$ cat src/rtl/cpu_types_pkg.sv
// rtl/cpu_types_pkg.sv - shared RAM status type for the memory subsystem
package cpu_types_pkg;

  typedef enum logic [1:0] {
    FREE   = 2'b00,
    BUSY   = 2'b01,
    ACCESS = 2'b10,
    ERROR  = 2'b11
  } ramstate_t;

endpackage

$ cat src/rtl/ram_arbiter.sv
// rtl/ram_arbiter.sv - NREQ-way single-port RAM arbiter (IDLE/XFER, one access at a time)
// Define RAM_ARB_RR_EN for round-robin arbitration; fixed lowest-index priority otherwise.
module ram_arbiter
  import cpu_types_pkg::*;
#(
  parameter int NREQ = 4
) (
  input  logic                       CLK,
  input  logic                       nRST,
  input  logic [NREQ-1:0]            req_ren,
  input  logic [NREQ-1:0]            req_wen,
  input  logic [NREQ-1:0][31:0]      req_addr,
  input  logic [NREQ-1:0][31:0]      req_store,
  input  ramstate_t                  ramstate,
  input  logic [31:0]                ramload,
  output logic [31:0]                ramaddr,
  output logic [31:0]                ramstore,
  output logic                       ramREN,
  output logic                       ramWEN,
  output logic [NREQ-1:0]            req_wait,
  output logic [31:0]                req_load,
  output logic [NREQ-1:0]            grant,
  output logic                       err
);

  localparam int IW = (NREQ > 1) ? $clog2(NREQ) : 1;
  localparam logic [NREQ-1:0] ONE = NREQ'(1);

  typedef enum logic {IDLE, XFER} state_t;

  state_t          state;
  logic [IW-1:0]   owner;
  logic [IW-1:0]   last_grant;
  logic [IW-1:0]   winner;
  logic [NREQ-1:0] req_any;
  logic            any_req;
  logic            owner_active;
  logic            done;
  logic            abort;

  assign req_any      = req_ren | req_wen;
  assign any_req      = |req_any;
  assign owner_active = (state == XFER) && req_any[owner];
  assign done         = owner_active && (ramstate == ACCESS);
  assign abort        = (state == XFER) && !req_any[owner];

`ifdef RAM_ARB_RR_EN
  // Walk candidates in reverse search order so the first hit after last_grant is kept.
  always_comb begin
    int k;
    k = 0;
    winner = '0;
    for (int i = NREQ - 1; i >= 0; i--) begin
      k = int'(last_grant) + 1 + i;
      if (k >= NREQ) k = k - NREQ;
      if (req_any[IW'(k)]) winner = IW'(k);
    end
  end
`else
  always_comb begin
    winner = '0;
    for (int i = NREQ - 1; i >= 0; i--) begin
      if (req_any[IW'(i)]) winner = IW'(i);
    end
  end
`endif

  always_ff @(posedge CLK or negedge nRST) begin
    if (!nRST) begin
      state      <= IDLE;
      owner      <= '0;
      last_grant <= IW'(NREQ - 1);
      grant      <= '0;
    end else begin
      case (state)
        IDLE: begin
          if (any_req) begin
            state <= XFER;
            owner <= winner;
            grant <= ONE << winner;
          end
        end
        XFER: begin
          if (abort) begin
            state <= IDLE;
            grant <= '0;
          end else if (done) begin
            state      <= IDLE;
            grant      <= '0;
            last_grant <= owner;
          end
        end
        default: begin
          state <= IDLE;
          grant <= '0;
        end
      endcase
    end
  end

  // Command and completion are combinational so ACCESS completes in the cycle it is seen.
  always_comb begin
    ramaddr  = '0;
    ramstore = '0;
    ramREN   = 1'b0;
    ramWEN   = 1'b0;
    req_wait = '1;
    err      = 1'b0;
    if (state == XFER) begin
      ramaddr  = req_addr[owner];
      ramstore = req_store[owner];
      if (owner_active) begin
        ramWEN = req_wen[owner];
        ramREN = req_ren[owner] & ~req_wen[owner];
        err    = (ramstate == ERROR);
        if (ramstate == ACCESS) req_wait[owner] = 1'b0;
      end
    end
  end

  assign req_load = ramload;

  assert property (@(posedge CLK) disable iff (!nRST) $onehot0(grant));
  assert property (@(posedge CLK) disable iff (!nRST)
                   ({1'b0, last_grant} < (IW + 1)'(NREQ)));

endmodule

$ cat config.mk
export PLATFORM = ihp-sg13g2
export DESIGN_NAME = ram_arbiter
export DESIGN_NICKNAME = d
export VERILOG_FILES = /design/src/rtl/cpu_types_pkg.sv /design/src/rtl/ram_arbiter.sv
export SDC_FILE = /design/constraint.sdc
export NUM_CORES = 1
export LEC_CHECK = 0
export ABC_AREA = 1
export BUFFER_PORTS_ARGS = -buffer_cell sg13g2_buf_2
export CAP_MARGIN = 15
export CORE_MARGIN = 35
export CORE_UTILIZATION = 25
export DETAILED_ROUTE_END_ITERATION = 12
export PLACE_DENSITY = 0.84
export SYNTH_ARGS = -nofsm -noshare
export SYNTH_HDL_FRONTEND = slang
export SYNTH_SLANG_ARGS = --single-unit
$ cat constraint.sdc
create_clock -name CLK -period 0.8 [get_ports CLK]
set_input_delay 0.04 -clock CLK [delete_from_list [all_inputs] [get_ports CLK]]
set_output_delay 0.04 -clock CLK [all_outputs]
set_load 0.05 [all_outputs]
==> results of run 1 <==
-- worst min-delay path by stage --
stage                           start            to  slack [ns]
after floorplan                  nRST      grant[0]        0.14
after global placement    ramload[23]  req_load[23]        0.08
after detailed placement  ramload[23]  req_load[23]        0.08
after CTS                 ramload[23]  req_load[23]        0.08
after global routing      ramload[23]  req_load[23]        0.08
final                     ramload[12]  req_load[12]        0.08
-- through the flow --
stage	worst slack, ns	power, mW	hold slack [ns]	setup TNS [ns]
6_report	-0.208	12.0	0.0800	-9.25
2_1_floorplan	-0.0505	5.12	0.137	-1.72
3_5_place_dp	-0.206	7.58	0.0802	-5.92
5_1_grt	-0.262	12.5	0.0803	-12.85
4_1_cts	-0.173	11.3	0.0802	-8.30
3_3_place_gp	-0.0775	7.42	0.0802	-1.58
-- layer usage --
layer / vias to the layer above / GRT usage / routed length [um]
Metal3: 111 / 0.117 / 7920
Metal1: 1367 / - / -
Metal2: 1285 / 0.203 / 10100
Metal4: 2 / 0.00167 / 690
Metal5: - / 0 / 3
-- cells by family (layout without fill, tap and decap cells) --
family,after synthesis,count (layout),share of synthesized area
AND/OR/NAND/NOR,30,30,0.0973
flip-flops,4,4,0.0761
buffers and inverters,127,360,0.352
AO/OA/AOI/OAI,132,132,0.469
other,2,4,0.00564
-- power breakdown --
part / total, mW / switching, mW / internal, mW
Sequential: 0.447 / 0.0586 / 0.389
Combinational: 11.4 / 5.75 / 5.66
Clock: 0.188 / 0.0522 / 0.136
Total: 12.0 / 5.86 / 6.18
-- registers in the layout (all words and copies together), names as in the netlist --
signal,flops
owner,1
grant,2
state,1
-- cells in the final DEF (no fill, tap or decap), types with 3 or more instances in the layout --
master	instances
nor2_2	5
buf_16	12
buf_4	5
o21ai_1	65
nand2_1	10
a21oi_2	65
inv_1	67
buf_1	31
nand2_2	4
nor2_1	3
buf_2	148
buf_8	95
-- area by class of cell --
type                       instances  share of cell area
clock buffer                       3             0.00634
inverter                          69              0.0557
multi-input combinational        162               0.267
sequential                         4              0.0290
tie                                4             0.00422
timing repair buffer             288               0.638
-- timing repair --
action / CTS / global route
gates resized for setup: 222 / 30
endpoints found under the setup margin: 72 / 72
setup buffers: 10 / 9
pin swaps: 26 / 37
==> metrics, run 1 <==
number of H-tree levels 1; Final Core Density 0.690; hold crit path type primary input to primary output; fin crit period 1.01 ns; Warnings, synthesis 1; TritonRoute pass-1 iters 4; max-fanout violation count 0; std cell rows 26; failing checks setup timing; Final Worst Setup Slack -0.208 ns; Die H between 150 and 200 um; Placeable Area around 10000 um^2; final slew viol count 0; pwr dens about 1800 nW/um^2; Root Driver buf_4; Overflow after GRT 0; Vias/cell ~5.2; post-synthesis sequential area ratio 0.0761; drt first-iter violations approximately 190; die span in x between 150 and 200 um; reg-to-reg slack, setup -0.04 ns; RR Startpoint owner[0]; Cell Area, Placed 4820 um^2; Multi-input gate area 1830 um^2; post-synth top area share 0.229; Reg area roughly 200 um^2; Final Cell Area between 6000 and 7000 um^2; status finished with violations; worst slew pin tran roughly 0.18 ns; count of maximum capacitance violations 0; depth of the most critical reg-to-reg path 7; relative slew slack 0.930; Die Area ~29000 um^2; CP max stage cell dfrbpq_2; first-pass GRT wire length 23900 um; number of fillers in the final layout between 400 and 500; Initial Util 0.259; Post-DP HPWL 14600 um; Mapped Avg Cell Area slightly below 9 um^2; io pins 407; final cell count without fillers 530; Crit. End Element primary output; clk sinks 4; # port buffers 210; Hold Path Stages 0; Antenna Violating Nets Remaining 0; Hold Buf Count CTS 0; Cell Area, Synth roughly 2600 um^2; vias in the first global route 2703; top post-synthesis cells by area a21oi_1 23%, o21ai_1 23%, inv_1 14%; most common library cells after synthesis 68 x inv_1, 65 x a21oi_1, 65 x o21ai_1; CP dominant cell by count buf_16; Critical Setup Path Class flop to primary output; largest net degree at the start of global routing 9; setup violators final a little over 70; ys flop type dfrbpq_1; share of cells above drive strength 1 0.643; CP Launch Type flop; initial antenna violation count 0; DR vias about 2800; area grow syn2layout 167%; Remaining DRCs 0; GP Congestion between 0.6 and 0.7; Synth Register Bits 4; CP max FO 8; num tapcells 0; Clk Latency, worst-skew pair around 0.15 ns; Final Cycle Share 1.26; Worst Path Arrival slightly below 1 ns; ANT cells 0; Crit path buffers/inverters 4; Req. time, crit path about 0.76 ns; Leak 303 nW; Inst Count DP 510; CTS Buf Count 3; dominant cell type by area after synthesis a21oi_1; WL/cell 35.2 um; Nets between 800 and 900; largest stage delay on the critical path roughly 0.22 ns; Bufs on Longest Clock Path 2; RSZ-0062 raised after global routing yes; crit-path leading delay family buffers and inverters; Critical Path Start owner[0]; Post-Syn Instances slightly below 300; crit path to ramaddr[15]; Hold Violations, Final 0; Stages on worst setup path 6; CTS clk-pin slew, worst paths roughly 0.03 ns; clock skew ~0.0018 ns; CP cell instances buf_16 > buf_16 > buf_2 > o21ai_1 > a21oi_2 > buf_8; distinct cell type count after synthesis 20; Max Clock Freq a little under 1 GHz; GRT Overall Usage 0.0780; worst vdd ir 15.5 mV; wirelength, routed around 19000 um; CTS tree done; cell with the most instances after synthesis inv_1; Crit Reg-Reg Endpoint grant[1]
No activity file was read; power rests on OpenSTA's default activity.
==> inputs of run 2 (changes only) <==
--- a/config.mk
+++ b/config.mk
@@ -10,6 +10,7 @@
 export CAP_MARGIN = 15
 export CORE_MARGIN = 35
 export CORE_UTILIZATION = 25
+export CTS_BUF_LIST = sg13g2_buf_16
 export DETAILED_ROUTE_END_ITERATION = 12
 export PLACE_DENSITY = 0.84
 export SYNTH_ARGS = -nofsm -noshare
==> run 2 against run 1 <==
Against the previous run: non-clock buffer count unchanged; maximum frequency increased by 4.4%; via count increased by 0.65%; hold slack unchanged; design area increased by 1.3%; clock-buffer cell count unchanged; power increased by 3.8%; core utilization increased by 0.93 points; critical path depth unchanged; the run still ends with setup timing unresolved; sequential power about the same.
==> metrics, run 2 (synthesized netlist as in run 1, its figures left out) <==
status finished with violations; failing checks setup timing; clock skew 0.000435 ns; Overflow after GRT 0; relative slew slack 0.930; Placeable Area 9950 um^2; number of flip-flops in the largest register 2; largest stage delay on the critical path around 0.21 ns; hold crit path type primary input to primary output; RSZ-0062 raised after global routing yes; initial antenna violation count 0; Vias/cell about 5.3; CP dominant cell by count buf_16; GP Congestion between 0.6 and 0.7; Sequential Power Share 0.036; share of cells above drive strength 1 0.643; fin crit period between 0.9 and 1 ns; TritonRoute pass-1 iters 4; Bufs on Longest Clock Path 2; Initial Util 0.259; Hold Violations, Final 0; Clk pwr share 0.052; Final Cycle Share 1.21; clk sinks 4; CTS Buf Count 3; setup tns final -6.28 ns; commonest cells after routing, fill and taps aside 148 x buf_2, 95 x buf_8, 67 x inv_1; GRT Overall Usage 0.0783; Max Clock Freq approximately 1.0 GHz; Leak approximately 300 nW; count of maximum capacitance violations 0; Worst Path Arrival approximately 0.92 ns; vias in the first global route 2700; CP cell instances buf_16 > buf_16 > buf_2 > o21ai_1 > a21oi_2 > buf_8; Antenna Violating Nets Remaining 0; worst slew pin tran approximately 0.18 ns; routing usage on Metal4 0.00167; number of fillers in the final layout ~450; Crit. End Element primary output; internal power around 6.6 mW; Final Worst Setup Slack -0.165 ns; Nets between 800 and 900; Critical Setup Path Class flop to primary output; worst vdd ir 17.1 mV; Die Area 29400 um^2; Metal3 usage 0.117; GRT busiest layer Metal2; first-pass GRT wire length 24000 um; Req. time, crit path between 0.7 and 0.8 ns; area grow syn2layout 170%; DR vias roughly 2800; Combinational Power Share 0.913; Hold Buf Count CTS 0; setup violators final between 70 and 80; NetSw 5.91 mW; std cell rows 26; number of H-tree levels 1; # port buffers 210; Metal2 Use GR 0.204; worst hold slack approximately 0.080 ns; CTS clk-pin slew, worst paths ~0.020 ns; Cell Area, Placed roughly 4800 um^2; Die H around 170 um; ANT cells 0; Final Cell Area 6960 um^2; io pins 407; wirelength, routed roughly 19000 um; Biggest register grant; Crit path buffers/inverters 4; Remaining DRCs 0; biggest regs grant: 2 flops, owner: 1 flops, state: 1 flops; max-fanout violation count 0; largest net degree at the start of global routing 9; CTS tree done; Clk Latency, worst-skew pair 0.12 ns; Sw Ratio 0.473; die span in x roughly 170 um; num tapcells 0; WL/cell approximately 35 um; CP max stage cell dfrbpq_2; final slew viol count 0; CP max FO 8; pwr dens around 1800 nW/um^2; Post-DP HPWL approximately 15000 um; CP Launch Type flop; most common cell after layout, fill and taps aside buf_2; drt first-iter violations 190; Root Driver buf_16; crit-path leading delay family buffers and inverters
-- run 2: cell count changes in the layout (fill, tap and decap cells not counted) --
| cell | delta |
|---|---|
| buf_16 | +3 |
| buf_4 | -3 |
-- run 2: timing repair --
action / in CTS / in global routing
resized for setup: 222 / 30
setup buffers: 10 / 9
endpoints found under the hold margin: 0 / 0
setup endpoints to repair: 72 / 72
pin swaps: 28 / 35
-- run 2: path summary, 6_finish.rpt --
kind | from | to | slack (ns) | cells after the start
max | owner[0] | ramaddr[15] | -0.16 | 6
min | ramload[12] | req_load[12] | 0.08 | 0
max reg2reg | owner[0] | grant[1] | -0.04 | 7
min reg2reg | grant[1] | grant[1] | 0.29 | 2
max in group asynchronous | nRST | grant[1] | 0.65 | 1
min in group asynchronous | nRST | state | 0.13 | 1
-- run 2: power groups by stage --
stage	sequential, mW	clock [mW]	combinational, mW
3_3_place_gp	0.421	0	7.00
2_1_floorplan	0.463	0	4.65
4_1_cts	0.441	0.651	10.6
5_1_grt	0.455	0.660	11.9
3_5_place_dp	0.423	0	7.16
6_report	0.448	0.645	11.4
-- run 2: layout make-up --
class	instances	area (um^2)	area share
clock buffer	3	136	0.0195
multi-input combinational	162	1830	0.263
timing repair buffer	288	4380	0.629
sequential	4	200	0.0287
inverter	69	383	0.0550
tie	4	29.0	0.00417
-- run 2: metal layers --
layer,wire length [um],share of wire
Metal3,7960,0.43
Metal2,10100,0.54
Metal5,0,0
Metal4,663,0.035
-- run 2: per-stage QoR --
| step | power, mW | instances | util | setup slack (ns) |
|---|---|---|---|---|
| 3_3_place_gp | 7.42 | 506 | 0.482 | -0.0775 |
| 6_report | 12.5 | 530 | 0.700 | -0.165 |
| 4_1_cts | 11.7 | 522 | 0.664 | -0.132 |
| 2_1_floorplan | 5.12 | 297 | - | -0.0505 |
| 3_5_place_dp | 7.58 | 510 | 0.485 | -0.206 |
| 5_1_grt | 13.0 | 530 | 0.700 | -0.217 |
-- run 2: worst reg2reg max path, stage delays in order, from the launching register on --
cell and delay, ns:
dfrbpq_2 0.21, buf_16 0.10, a21oi_2 0.08, buf_1 0.08
nand3_1 0.09, nand2_1 0.07, nand2_1 0.05, nand2_1 0.03
==> inputs of run 3 (changes only) <==
--- a/config.mk
+++ b/config.mk
@@ -5,14 +5,13 @@
 export SDC_FILE = /design/constraint.sdc
 export NUM_CORES = 1
 export LEC_CHECK = 0
-export ABC_AREA = 1
 export BUFFER_PORTS_ARGS = -buffer_cell sg13g2_buf_2
 export CAP_MARGIN = 15
 export CORE_MARGIN = 35
-export CORE_UTILIZATION = 25
+export CORE_UTILIZATION = 26
 export CTS_BUF_LIST = sg13g2_buf_16
 export DETAILED_ROUTE_END_ITERATION = 12
-export PLACE_DENSITY = 0.84
+export PLACE_DENSITY = 0.83
 export SYNTH_ARGS = -nofsm -noshare
 export SYNTH_HDL_FRONTEND = slang
 export SYNTH_SLANG_ARGS = --single-unit
==> run 3 against run 2 <==
Against the previous run: the run still ends with setup timing unresolved; first-iteration DRC count decreased by 32%; sequential share of layout area increased by 0.51 points; via count decreased by 21%; highest routed layer unchanged.
==> metrics, run 3 <==
status finished with violations; failing checks setup timing; area grow syn2layout 113%; worst slew pin tran 0.155 ns; pwr dens 1680 nW/um^2; GP Congestion ~0.62; number of H-tree levels 1; reg-to-reg slack, setup -0.07 ns; ANT cells 0; RR Startpoint owner[0]; WL/cell 40.2 um; DR vias roughly 2200; final cell count without fillers about 430; Sw Ratio 0.441; worst vdd ir approximately 26 mV; Synth Register Bits 4; clock skew approximately 0.00039 ns; post-synthesis sequential area ratio 0.0706; Biggest register grant; Die Area roughly 30000 um^2; most common library cells after synthesis 67 x and2_1, 65 x mux2_1, 42 x buf_1; Critical Path Start owner[0]; Crit. End Element primary output; Warnings, synthesis 1; Leak 346 nW; Post-Syn Instances 220; post-synth top area share 0.425; GRT Overall Usage 0.0705; Metal3 usage 0.114; most common cell after layout, fill and taps aside buf_2; Worst Path Arrival 0.91 ns; drt first-iter violations 129; Antenna Violating Nets Remaining 0; commonest cells after routing, fill and taps aside 150 x buf_2, 65 x mux2_1, 62 x and2_1; max-fanout violation count 0; final slew viol count 0; wirelength, routed 17200 um; Overflow after GRT 0; cell with the most instances after synthesis and2_1; Vias/cell 5.13; Cell Area, Synth 2780 um^2; Die H about 170 um; Root Driver buf_16; biggest regs grant: 2 flops, owner: 1 flops, state: 1 flops; hold crit path type primary input to primary output; Hold Buf Count CTS 0; count of maximum capacitance violations 0; CP Launch Type flop; Metal2 Use GR 0.172; Placeable Area between 10000 and 15000 um^2; NetSw about 4.4 mW; Hold Path Stages 0; relative slew slack 0.938; Inst Count DP roughly 420; clk sinks 4; top post-synthesis cells by area mux2_1 42%, and2_1 22%, buf_1 11%; setup violators final 73; routing usage on Metal4 0.00258; io pins approximately 410; die span in x 173 um; Mapped Avg Cell Area approximately 13 um^2; Final Worst Setup Slack -0.149 ns; internal power 5.57 mW; CTS clk-pin slew, worst paths 0.02 ns; vias in the first global route approximately 2300; Sequential Power Share 0.044; first-pass GRT wire length about 22000 um; std cell rows 26; Cell Area, Placed approximately 4700 um^2; distinct cell type count after synthesis 23; CP max FO 8; Combinational Power Share 0.891; crit path to ramstore[18]; Place WS -0.312 ns; Clk pwr share 0.065; Post-DP HPWL approximately 15000 um; TritonRoute pass-1 iters 4; fin crit period around 0.95 ns; initial antenna violation count 0; largest net degree at the start of global routing 9; Remaining DRCs 0; CTS Buf Count 3; # port buffers 210; Final Cycle Share 1.19; Crit Reg-Reg Endpoint grant[0]; Initial Util 0.274; Nets ~730; depth of the most critical reg-to-reg path 5; Critical Setup Path Class flop to primary output; number of flip-flops in the largest register 2; ys flop type dfrbpq_1; dominant cell type by area after synthesis mux2_1; Hold Violations, Final 0; RSZ-0062 raised after global routing yes; CTS tree done; Max Clock Freq ~1.1 GHz; Bufs on Longest Clock Path 2; share of cells above drive strength 1 0.597; Clk Latency, worst-skew pair 0.12 ns; Req. time, crit path between 0.7 and 0.8 ns; num tapcells 0; total power around 10 mW; Final Cell Area between 5000 and 6000 um^2; GRT busiest layer Metal2
==> run 3: cell count changes in the layout (fill, tap and decap cells not counted), sizes merged, moves of 34 or more <==
cell / previous run / this run
and2: 0 / 67
o21ai: 65 / 6
mux2: 0 / 65
a21oi: 67 / 2
buf: 291 / 257
inv: 69 / 2
==> run 3: how the worst min path moves through the flow <==
| stage | start | endpoint | slack [ns] |
|---|---|---|---|
| floorplan | nRST | grant[0] | 0.14 |
| global placement | ramload[21] | req_load[21] | 0.08 |
| detailed placement | ramload[21] | req_load[21] | 0.08 |
| CTS | ramload[21] | req_load[21] | 0.08 |
| global route | ramload[11] | req_load[11] | 0.08 |
| finish | ramload[21] | req_load[21] | 0.08 |
==> run 3: timing repair <==
item | in CTS | in global routing
endpoints found under the setup margin | 73 | 73
setup buffers | 3 | 3
pin swaps | 20 | 10
gates resized for setup | 121 | 22
==> run 3: routing by layer <==
layer / share of wire / wire (um)
Metal2: 0.54 / 9220
Metal3: 0.43 / 7450
Metal4: 0.029 / 499
Metal5: 0 / 0
==> run 3: kinds of logic (layout without fill, tap and decap cells) <==
kind of cell           count (synthesis)  after routing  synth area share
AO/OA/AOI/OAI                         10             10            0.0346
buffers and inverters                 54            259             0.183
flip-flops                             4              4            0.0706
multiplexers                          65             65             0.425
other                                  2              4           0.00523
AND/OR/NAND/NOR                       85             85             0.282
==> run 3: metrics by stage <==
stage	utilization	hold WS, ns	TNS, ns
floorplan	-	0.137	-0.194
global placement	0.465	0.0802	-2.49
detailed placement	0.467	0.0802	-12.37
CTS	0.566	0.0802	-8.19
global route	0.584	0.0803	-10.48
finish	0.584	0.0800	-7.58
==> run 3: power groups by stage <==
| stage | combinational (mW) | clock [mW] | sequential (mW) |
|---|---|---|---|
| CTS | 8.49 | 0.651 | 0.439 |
| finish | 8.87 | 0.646 | 0.436 |
| global route | 9.23 | 0.658 | 0.448 |
| detailed placement | 6.79 | 0 | 0.434 |
| floorplan | 4.67 | 0 | 0.468 |
| global placement | 6.67 | 0 | 0.430 |
==> run 3: worst max-delay path, stage by stage (launching register included) <==
cell and delay [ns]:
dfrbpq_2 0.20, buf_8 0.10, buf_16 0.08, buf_16 0.07, mux2_1 0.16, and2_1 0.09
buf_8 0.09
==> run 3: final cells by class <==
class | count | area (um^2)
Clock buffer | 3 | 136
Fill cell | 541 | 4220
Inverter | 2 | 10.9
Multi-Input combinational cell | 160 | 2070
Sequential cell | 4 | 200
Tie cell | 4 | 29.0
Timing Repair Buffer | 254 | 3470
